$ cat config.mk
export PLATFORM = asap7
export DESIGN_NAME = mux16_rr_scheduler
export DESIGN_NICKNAME = d
export VERILOG_FILES = /design/src/rtl/mux16_rr_scheduler.sv
export SDC_FILE = /design/constraint.sdc
export NUM_CORES = 1
export LEC_CHECK = 0
export ABC_AREA = 1
export BUFFER_PORTS_ARGS = -buffer_cell BUFx3_ASAP7_75t_R
export CORE_MARGIN = 1
export CORE_UTILIZATION = 50
export CORNER = BC
export CTS_CLUSTER_SIZE = 8
export DETAILED_ROUTE_END_ITERATION = 16
export PLACE_DENSITY = 0.71
export SLEW_MARGIN = 5
export SYNTH_ARGS = -nofsm -noshare
export SYNTH_HDL_FRONTEND = slang
export SYNTH_SLANG_ARGS = --single-unit
$ cat constraint.sdc
# times in ps, capacitances in fF
create_clock -name clk -period 495 [get_ports clk]
set_input_delay 99 -clock clk [delete_from_list [all_inputs] [get_ports clk]]
set_output_delay 99 -clock clk [all_outputs]
set_load 2 [all_outputs]
$ cat src/rtl/mux16_rr_scheduler.sv
// 16-requester round-robin scheduler with bounded bursts.
// One owner at a time drives a 1-bit datapath through a 16:1 mux. The owner
// keeps the grant for up to BURST_LEN accepted transfers, or until it drops
// its request. On release, the next requester in ascending circular order
// after the owner takes over on the same edge, so there is no idle bubble.
module mux16_rr_scheduler #(
  parameter int BURST_LEN = 4
) (
  input  logic        clk,
  input  logic        rst_n,
  input  logic [15:0] req,
  input  logic [15:0] in,
  input  logic        ready,
  output logic [15:0] gnt,
  output logic [3:0]  sel,
  output logic        out,
  output logic        valid
);

  typedef enum logic {
    IDLE  = 1'b0,
    GRANT = 1'b1
  } state_t;

  // Counter value at which an accepted transfer ends the burst.
  localparam logic [3:0] LAST_BEAT = 4'(BURST_LEN - 1);

  state_t      state_reg;
  logic [3:0]  sel_reg;
  logic [15:0] gnt_reg;
  logic [3:0]  cnt_reg;

  // Requests of the other 15 requesters, rotated so bit 0 is (sel+1) mod 16.
  // The owner itself is excluded so it always has the lowest priority.
  logic [14:0] rot_req;

  genvar gi;
  generate
    for (gi = 0; gi < 15; gi++) begin : g_rot
      assign rot_req[gi] = req[sel_reg + 4'(gi + 1)];
    end
  endgenerate

  logic       other_found;
  logic [3:0] other_win;
  logic       owner_req;
  logic       transfer;
  logic       release_now;

  // Circular priority search: first set bit starting just after the owner.
  always_comb begin
    other_found = 1'b0;
    other_win   = sel_reg;
    for (int k = 0; k < 15; k++) begin
      if (!other_found && rot_req[k]) begin
        other_found = 1'b1;
        other_win   = sel_reg + 4'(k + 1);
      end
    end
  end

  assign owner_req   = req[sel_reg];
  assign valid       = (|gnt_reg) && owner_req;
  assign transfer    = valid && ready;
  // Owner gives up the grant when it stops requesting or finishes its burst.
  assign release_now = !owner_req || (transfer && (cnt_reg == LAST_BEAT));

  assign gnt = gnt_reg;
  assign sel = sel_reg;
  assign out = in[sel_reg];

  // Grant state machine; all outputs except the mux and valid are registered.
  always_ff @(posedge clk or negedge rst_n) begin
    if (!rst_n) begin
      state_reg <= IDLE;
      gnt_reg   <= 16'h0000;
      sel_reg   <= 4'hF;
      cnt_reg   <= 4'd0;
    end else begin
      case (state_reg)
        IDLE: begin
          if (other_found) begin
            state_reg <= GRANT;
            sel_reg   <= other_win;
            gnt_reg   <= 16'd1 << other_win;
            cnt_reg   <= 4'd0;
          end else if (owner_req) begin
            // Only the last owner is asking: it is last in the circle.
            state_reg <= GRANT;
            gnt_reg   <= 16'd1 << sel_reg;
            cnt_reg   <= 4'd0;
          end
        end
        GRANT: begin
          if (release_now) begin
            if (other_found) begin
              sel_reg <= other_win;
              gnt_reg <= 16'd1 << other_win;
              cnt_reg <= 4'd0;
            end else if (owner_req) begin
              // Nobody else waiting: same owner starts a fresh burst.
              cnt_reg <= 4'd0;
            end else begin
              state_reg <= IDLE;
              gnt_reg   <= 16'h0000;
              cnt_reg   <= 4'd0;
            end
          end else if (transfer) begin
            cnt_reg <= cnt_reg + 4'd1;
          end
        end
        default: begin
          state_reg <= IDLE;
          gnt_reg   <= 16'h0000;
          cnt_reg   <= 4'd0;
        end
      endcase
    end
  end

endmodule

# After elaboration in Yosys (flattened, before gate mapping)
# Cells that the tools add are included.
# W data, S select, Z words.
dict set report op_classes {
  shifts 2
  n_bitwise 1
  n_div 0
  n_mul 0
  n_eq_ne 5
  order_cmp 16
  reduce_logical 36
  muxes 82
  n_addsub 16
}
# operator count
set op_table {}
lappend op_table {{$mux W4} 21}
lappend op_table {{$lt A4 B5 Y1 const B} 16}
lappend op_table {{$mux W16} 5}
lappend op_table {{$bmux W1 S4} 17}
lappend op_table {{$mux W1} 35}
lappend op_table {{$add A4 B4 Y4 const B} 8}
lappend op_table {{$pmux W16 S2} 1}
lappend op_table {{$shl A1 B4 Y16 const A} 2}
lappend op_table {{$logic_and A1 B1 Y1} 17}
lappend op_table {{$add A4 B3 Y4 const B} 4}
lappend op_table {{$pmux W4 S2} 2}
lappend op_table {{$reduce_or A16 Y1} 1}
lappend op_table {{$logic_not A1 Y1} 15}
lappend op_table {{$add A4 B1 Y4 const B} 2}
lappend op_table {{$add A4 B2 Y4 const B} 2}
lappend op_table {{$ne A3 B3 Y1 const B} 2}
lappend op_table {{$eq A4 B2 Y1 const B} 1}
lappend op_table {{$ne A3 B1 Y1 const B} 1}
lappend op_table {{$reduce_and A3 Y1} 1}
lappend op_table {{$ne A2 B1 Y1 const B} 1}
lappend op_table {{$pmux W1 S2} 1}
lappend op_table {{$reduce_and A2 Y1} 1}
lappend op_table {{$logic_or A1 B1 Y1} 1}
lappend op_table {{$not A1 Y1} 1}
dict set report totals {
  out_inout_bits 22
  latchBits 0
  inputBits 35
  memories 0
  elab_cells 162
  ff_bits 25
  romBits 0
  ramBits 0
}

# Depth between registers and ports, before layout
# Gate-level depths: netlist (run 1).
dict set report depth {
  ltp_word 50
  mapped_depth 26
}

# Least setup slack after synthesis (run 1)
# Ideal clock, no wire load.
dict set report synth_path {
  kind {register to register}
  from {register sel_reg[1], in the netlist sel[1]}
  to {register cnt_reg[3]}
  path_stages_with_launch 22
  setup_ps 15.3
  path_buffers 2
  period_less_slack_ps 452.5
  slack_ps 42.5
  arrival_time_ps 437.2
  path_cell_list {DFFASRHQNx1 -> BUFx6f -> NAND2x1 -> XOR2x2 -> INVx3 -> AOI21x1 -> OAI21x1 -> NAND2x1 -> NAND3x2 -> NOR3x2 -> NAND3x2 -> NOR3x2 -> NAND3x2 -> NOR2x2 -> NAND2x2 -> NOR2x2 -> NAND3x1 -> BUFx6f -> OA21x2 -> INVx1 -> OR3x1 -> OAI21x1}
}
dict set report synth_between {
  elab_chain_cells 48
  word_cells_on_any_way 101
  classes_between {add/sub (15); eq/ne (2); mux (50); reduce/logical (34)}
}
# item line_no
set synth_rtl {}
lappend synth_rtl {{start: declaration} 29} ;# logic [3:0] sel_reg;
lappend synth_rtl {{start signal: assignment} 84} ;# sel_reg <= other_win;
lappend synth_rtl {{start signal: assignment} 97} ;# sel_reg <= other_win;
lappend synth_rtl {{$add A4 B1 Y4} 40} ;# assign rot_req[gi] = req[sel_reg + 4'(gi + 1)];
lappend synth_rtl {{$bmux W1 S4} 40}
lappend synth_rtl {{$mux W1 (implied by the code)} 40}
lappend synth_rtl {{$mux W1} 55} ;# if (!other_found && rot_req[k]) begin
lappend synth_rtl {{$logic_not A1 Y1} 55}
lappend synth_rtl {{$logic_and A1 B1 Y1} 55}
lappend synth_rtl {{$mux W1} 55}
lappend synth_rtl {{$logic_not A1 Y1} 55}
lappend synth_rtl {{[32 not listed]} n/a}
lappend synth_rtl {{$logic_not A1 Y1} 55}
lappend synth_rtl {{$logic_and A1 B1 Y1} 55}
lappend synth_rtl {{$mux W1} 55}
lappend synth_rtl {{$logic_not A1 Y1} 55}
lappend synth_rtl {{$logic_and A1 B1 Y1} 55}
lappend synth_rtl {{$mux W1} 55}
lappend synth_rtl {{$mux W4 or $ne A3 B3 Y1 (tied branches)} n/a}
lappend synth_rtl {{$pmux W4 S2 or $reduce_and A2 Y1 (tied branches)} n/a}
lappend synth_rtl {{end signal: assignment} 109} ;# cnt_reg <= cnt_reg + 4'd1;
lappend synth_rtl {{end: declaration} 31} ;# logic [3:0] cnt_reg;
# Parallel ways exist; a longest one is shown, timed or not. The select of a mux whose other input is x is not followed.
# A chain may end at the register's enable or synchronous reset.

# Worst setup path after layout (run 1)
dict set report layout_path {
  from {register sel_reg[0], in the netlist sel[0]}
  to {register gnt_reg[15], in the netlist gnt[15]}
}
dict set report layout_between {
  elab_chain_cells 50
  word_cells_on_any_way 121
  classes_between {add/sub (15); eq/ne (3); shift (2); mux (67); reduce/logical (34)}
}
# item line_no
set layout_rtl {}
lappend layout_rtl {{$add A4 B1 Y4} {40, 57}}
lappend layout_rtl {{$bmux W1 S4} 40}
lappend layout_rtl {{$mux W1 (implied by the code)} 40}
lappend layout_rtl {{$mux W1} 55}
lappend layout_rtl {{$logic_not A1 Y1} 55}
lappend layout_rtl {{$logic_and A1 B1 Y1} 55}
lappend layout_rtl {{$mux W1} 55}
lappend layout_rtl {{$logic_not A1 Y1} 55}
lappend layout_rtl {{[34 not listed]} n/a}
lappend layout_rtl {{$mux W1} 55}
lappend layout_rtl {{$logic_not A1 Y1} 55}
lappend layout_rtl {{$logic_and A1 B1 Y1} 55}
lappend layout_rtl {{$mux W4} 55}
lappend layout_rtl {{$shl A1 B4 Y16} {85, 98}}
lappend layout_rtl {{$mux W16} 96} ;# if (other_found) begin
lappend layout_rtl {{$mux W16} 95} ;# if (release_now) begin
lappend layout_rtl {{$pmux W16 S2} 80} ;# case (state_reg)
lappend layout_rtl {{end signal: assignment} 85} ;# gnt_reg <= 16'd1 << other_win;
lappend layout_rtl {{end signal: assignment} 90} ;# gnt_reg <= 16'd1 << sel_reg;
lappend layout_rtl {{end signal: assignment} 98} ;# gnt_reg <= 16'd1 << other_win;
lappend layout_rtl {{end: declaration} 30} ;# logic [15:0] gnt_reg;
# Parallel ways exist; a longest one is shown, timed or not. The select of a mux whose other input is x is not followed.

==> results of run 1 <==
-- cells in the final DEF, fill, tap and decap left out, types with 4 or more instances in the layout --
cell type | synthesis | layout
TIEHIx1 | 1 | 25
OA211x2 | 4 | 4
NOR3x1 | 5 | 5
OR4x1 | 6 | 6
AND3x1 | 12 | 12
OA21x2 | 20 | 20
BUFx6f | 6 | 6
AND4x1 | 6 | 6
NAND2x2 | 8 | 8
NOR2x2 | 5 | 6
AOI21x1 | 58 | 58
AO22x1 | 10 | 10
NAND2x1 | 93 | 93
INVx1 | 91 | 89
NAND3x1 | 16 | 15
AO21x1 | 29 | 29
NOR2x1 | 84 | 83
BUFx3 | 3 | 78
BUFx4 | 0 | 4
XOR2x2 | 11 | 11
AND2x2 | 38 | 38
NAND3x2 | 3 | 4
OAI21x1 | 61 | 61
DFFASRHQNx1 | 25 | 25
-- through the flow --
stage                     util, %  instances  setup slack (ps)
after global placement       57.1        776              11.9
after detailed placement     57.1        776              5.95
after CTS                    57.4        780              1.46
after floorplan                 -        643              42.5
final                        59.1        799              17.0
after global routing         59.1        799             -1.47
-- per-layer routing --
metal | part of all wire [%] | up-vias
M4 | 8.3 | 27
M2 | 41 | 2937
M6 | 0 | 0
M7 | 0 | -
M5 | 1.9 | 0
M3 | 48 | 283
M1 | - | 2167
-- worst max-delay path by stage --
stage                                   from                      to  slack (ps)  cells after the start
after detailed placement  sel[0]$_DFFE_PN1P_     gnt[15]$_DFFE_PN0P_           6                     22
after CTS                 sel[0]$_DFFE_PN1P_     gnt[15]$_DFFE_PN0P_           1                     22
after floorplan           sel[1]$_DFFE_PN1P_  cnt_reg[3]$_DFFE_PN0P_          42                     21
final                     sel[0]$_DFFE_PN1P_     gnt[15]$_DFFE_PN0P_          17                     22
after global placement    sel[0]$_DFFE_PN1P_      gnt[7]$_DFFE_PN0P_          12                     21
after global routing      sel[2]$_DFFE_PN1P_     gnt[15]$_DFFE_PN0P_          -1                     24
-- logic make-up after synthesis --
kind of cell	Yosys count
flip-flops	25
XOR/XNOR	12
other	1
AND/OR/NAND/NOR	283
buffers and inverters	115
AO/OA/AOI/OAI	183
-- what timing repair did --
item	in CTS	in global routing
hold buffers	0	0
gates resized for setup	0	13
setup buffers	0	18
endpoints found under the hold margin	0	0
endpoints found under the setup margin	0	21
-- layout make-up --
cell class / instances / area share, %
flip-flops and latches: 25 / 12.4
repair buffers: 86 / 10.4
tie cells: 25 / 1.43
inverters: 97 / 5.84
well taps: 84 / 3.19
multi-input cells: 478 / 66.3
clock buffers: 4 / 0.494
==> results_dict.tcl, run 1 <==
set metrics [dict create \
    grt_pass1_vias 4830 \
    synth_commonest_cells "93 x NAND2x1, 91 x INVx1, 84 x NOR2x1" \
    worstSetupEndpointType "flop" \
    critPathBufInv 5 \
    drtPass1Iterations 3 \
    m2_usage_pct 24.5 \
    slowest_delay_ps 49 \
    synth_cells 619 \
    antenna_cells 0 \
    die_y_microns 13.5 \
    multi_input_area_sq_um 50.8 \
    layout-drive-gt1-share_pct 27.1 \
    grt_use_total_pct 9.56 \
    largest_reg_flops 16 \
    hpwl_mm 1.21 \
    synthAdderAreaFrac_pct 0 \
    io_buffers 56 \
    finalCriticalPeriod_ps 478 \
    vias_per_cell 6.78 \
    setup_viol 0 \
    synthDistinctLibCells 35 \
    clockBufferDepth 2 \
    grt_overflow_total 0 \
    top_usage_layer "M2" \
    cp_slowest_cell "DFFASRHQNx1" \
    r2r_slack_ps 17 \
    r2r-start "sel[0]$_DFFE_PN1P_" \
    m4_usage_pct 1.79 \
    worst_pin_slew_ps 60.6 \
    drt_first_iter_violations 69 \
    cap_violations 0 \
    worstPathRequired_ps 522 \
    num_io_pins 57 \
    r2r_end "gnt[15]$_DFFE_PN0P_" \
    synthSimpleGateAreaFrac_pct 42.6 \
    max_freq_ghz 2.09 \
    min-delay-path-class "reg2reg" \
    min_from "cnt_reg[3]$_DFFE_PN0P_" \
    min_path_cells 1 \
    drc_errors 0 \
    yosys_warnings 1 \
    layout.nets 751 \
    crit_chain "BUFx10 -> INVx4 -> NAND2x1 -> AOI21x1 -> INVx1 -> AO21x1 -> AO21x1 -> INVx1 -> AO21x1 -> NOR3x2 -> NAND3x2 -> NOR3x2 -> NAND3x2 -> NOR2x2 -> NAND2x2 -> NOR2x2 -> NOR2x1 -> XOR2x2 -> INVx1 -> NOR2x1 -> NAND2x1 -> OAI21x1" \
    post-synth-top-area-cell "DFFASRHQNx1" \
    synth_area_sq_um 66.4 \
    fin_hold_ws_ps 44.2 \
    die_area_sq_um 183 \
    grt_pass1_wl_mm 2.29 \
    drtAntennaViolNets 0 \
    r2r_cells 22 \
    h-tree-depth 1 \
    cts-root-buf "BUFx4" \
    finalHoldViolCount 0 \
    rows 42 \
    coreArea_sq_um 130 \
    synth_compound_area_share_pct 30.7 \
    route.m3.wl_microns 688 \
    use_m3_pct 18.8 \
    die_w_microns 13.5 \
    slew_viol_final 0 \
    synthArstFlopShare_pct 100 \
    cpLargestDelayFamily "simple AND/OR/NAND/NOR gates" \
    synth_top_cell_area_share_pct 14.3 \
    clock_skew_ps 2.95 \
    initial_core_util_pct 51.2 \
    m2Wirelength_microns 587 \
    yosysMostFrequentCell "NAND2x1" \
    seqCellArea_sq_um 9.48 \
    wl_per_cell_microns 1.78 \
    cts_buffers 3 \
    status "finished, final reports clean" \
    dr_wl_m4_microns 118 \
    finish.instance_area_sq_um 76.7 \
    ys_seq_area_share_pct 14.3 \
    filler_cell_count 760 \
    finalSetupTns_ps 0 \
    holdPathEnd "cnt_reg[3]$_DFFE_PN0P_" \
    cp_max_fo 17 \
    drt-total-wl_mm 1.42 \
    place_area_sq_um 74.1 \
    cts_tree "built" \
    syn_avg_cell_area_sq_um 0.107 \
    clk_latency_ps 41 \
    synth_xor_area_share_pct 2.90 \
    slew_headroom_pct 81.1 \
    ys_ff_latch 25 \
    gp_congestion 0.585 \
    grt_max_degree 26 \
    period_share_pct 96.6 \
    crit_arrival_ps 505 \
    cp-start-kind "flop" \
    synthTopCellsByArea "DFFASRHQNx1 14%, NAND2x1 12%, NOR2x1 11%" \
    synth_comb_area_leader "simple AND/OR/NAND/NOR gates" \
    crit_type "reg2reg" \
    cts_sinks 25 \
    path_clk_slew_ps 21 \
    synthFlopType "DFFASRHQNx1" \
    area_growth_pct 15.5 \
    vias 5414 \
]
Power of run 1 is not shown: default switching activity piles up to over one toggle a cycle in this logic, so the estimate is an artifact.
==> run 2, diff against run 1 <==
--- a/config.mk
+++ b/config.mk
@@ -7,6 +7,7 @@
 export LEC_CHECK = 0
 export ABC_AREA = 1
 export BUFFER_PORTS_ARGS = -buffer_cell BUFx3_ASAP7_75t_R
+export CORE_ASPECT_RATIO = 1.4
 export CORE_MARGIN = 1
 export CORE_UTILIZATION = 50
 export CORNER = BC
==> run 2 against run 1 <==
Cell count rose by 2.1%. Global-route usage is 0.48 points higher. Core utilization is 0.30 points higher. Fmax shrank 0.53%. Sequential share of layout area decreased by 0.13 points. Non-clock buffer count grew 1. Via count down 3.9%. Worst setup slack got worse by 2.5 ps. Die area increased by 0.35%. First-iteration DRC count decreased by 22%. Cell area rose by 1.0%.
==> results_dict.tcl, run 2 (same netlist as run 1, synthesis figures left out) <==
set metrics [dict create \
    clockBufferDepth 2 \
    gp_congestion 0.553 \
    grt_max_degree 26 \
    die_y_microns 15.6 \
    grt_overflow_total 0 \
    cts_tree "built" \
    layout.nets 752 \
    critPathBufInv 3 \
    drt_first_iter_violations 54 \
    h-tree-depth 1 \
    clock_skew_ps 4.45 \
    coreArea_sq_um 130 \
    setup_viol 0 \
    drc_errors 0 \
    crit_chain "BUFx10 -> XOR2x2 -> BUFx6f -> OAI21x1 -> AOI21x1 -> OAI21x1 -> NAND2x2 -> NOR2x2 -> NAND3x2 -> NOR3x2 -> NAND3x2 -> NOR3x2 -> NAND3x2 -> NOR2x1 -> INVx2 -> AND2x2 -> OAI21x1 -> XOR2x2 -> NOR2x1 -> NAND2x1 -> OAI21x1" \
    dr_wl_m4_microns 61 \
    worst_pin_slew_ps 66.4 \
    area_growth_pct 16.7 \
    io_buffers 56 \
    vias 5201 \
    fin_hold_ws_ps 43.7 \
    wl_per_cell_microns 1.82 \
    grt_use_total_pct 10.0 \
    cp_max_fo 21 \
    hpwl_mm 1.29 \
    slew_viol_final 0 \
    status "finished, final reports clean" \
    postCtsHoldBufs 0 \
    mostFrequentLayoutCells "93 x NAND2x1, 89 x INVx1, 82 x NOR2x1" \
    route.m3.wl_microns 897 \
    largest_reg_flops 16 \
    layout-drive-gt1-share_pct 27.4 \
    antenna_cells 0 \
    finalHoldViolCount 0 \
    num_io_pins 57 \
    rsz0062_at_grt "yes" \
    cts_buffers 3 \
    period_share_pct 97.1 \
    grt_pass1_wl_mm 2.39 \
    vias_per_cell 6.37 \
    crit_arrival_ps 516 \
    grt_pass1_vias 5057 \
    slowest_delay_ps 46 \
    crit_type "reg2reg" \
    drtPass1Iterations 2 \
    cp-start-kind "flop" \
    layout_commonest_cell "NAND2x1" \
    cts_sinks 25 \
    path_clk_slew_ps 23 \
    initial_core_util_pct 50.9 \
    cts-root-buf "BUFx4" \
    clk_latency_ps 43 \
    drt-total-wl_mm 1.49 \
    worstPathRequired_ps 531 \
    min-delay-path-class "reg2reg" \
    max_freq_ghz 2.08 \
    rows 50 \
    die_area_sq_um 184 \
    cp_slowest_cell "DFFASRHQNx1" \
    die_w_microns 11.7 \
    slew_headroom_pct 79.2 \
    cap_violations 0 \
    cpMostUsedCell "OAI21x1" \
    cpLargestDelayFamily "simple AND/OR/NAND/NOR gates" \
    worstSetupEndpointType "flop" \
    m2Wirelength_microns 457 \
    drtAntennaViolNets 0 \
    finalCriticalPeriod_ps 480 \
]
## run 2: changes by cell type in the layout (fill, tap and decap cells not counted), sizes merged
cell and delta:
BUF +1
## run 2: worst reg2reg max path, stage delays in order, from the launching register on
cell and delay, ps:
DFFASRHQNx1 46, BUFx10 25, XOR2x2 42, BUFx6f 20
OAI21x1 13, AOI21x1 10, OAI21x1 13, NAND2x2 17
NOR2x2 16, NAND3x2 22, NOR3x2 19, NAND3x2 25
NOR3x2 18, NAND3x2 26, NOR2x1 20, INVx2 17
AND2x2 19, OAI21x1 12, XOR2x2 38, NOR2x1 23
NAND2x1 20, OAI21x1 9
## run 2: layer usage
metal | vias up | track usage [%] | share of wire (%)
M6 | 0 | 0 | 0
M4 | 51 | 0.925 | 4.1
M2 | 2788 | 17.8 | 31
M3 | 194 | 25.3 | 60
M7 | - | 0 | 0
M5 | 0 | 3.59 | 4.6
M1 | 2168 | - | -
## run 2: final timing paths
check / startpoint / end / slack [ps] / cells past startpoint
max: sel[1]$_DFFE_PN1P_ / gnt[14]$_DFFE_PN0P_ / 15 / 21
min in group asynchronous: rst_n / cnt_reg[3]$_DFFE_PN0P_ / 60 / 1
min reg2reg: cnt_reg[3]$_DFFE_PN0P_ / cnt_reg[3]$_DFFE_PN0P_ / 44 / 1
max in group asynchronous: rst_n / sel[1]$_DFFE_PN1P_ / 406 / 1
min: cnt_reg[3]$_DFFE_PN0P_ / cnt_reg[3]$_DFFE_PN0P_ / 44 / 1
max reg2reg: sel[1]$_DFFE_PN1P_ / gnt[14]$_DFFE_PN0P_ / 15 / 21
## run 2: through the flow
step | utilization, % | TNS [ps] | worst slack [ps] | cells | area (sq um)
after floorplan | - | 0 | 42.5 | 643 | 67.5
after detailed placement | 57.3 | 0 | 5.43 | 794 | 74.7
after global routing | 59.4 | -13.7 | -4.37 | 816 | 77.5
after global placement | 57.3 | 0 | 12.4 | 794 | 74.7
final | 59.4 | 0 | 14.5 | 816 | 77.5
after CTS | 57.7 | 0 | 7.12 | 798 | 75.3
## run 2: layout make-up
cell class / count / area (sq um)
inverters: 97 / 4.45
repair buffers: 87 / 8.14
tie cells: 25 / 1.09
multi-input cells: 478 / 50.9
flip-flops and latches: 25 / 9.48
well taps: 100 / 2.92
clock buffers: 4 / 0.539
fillers: 750 / 53.0
## run 2: timing repair
item / CTS / global route
setup buffers: 0 / 18
setup endpoints to repair: 0 / 19
gates resized for setup: 0 / 11
Power of run 2 is left out for the same reason.
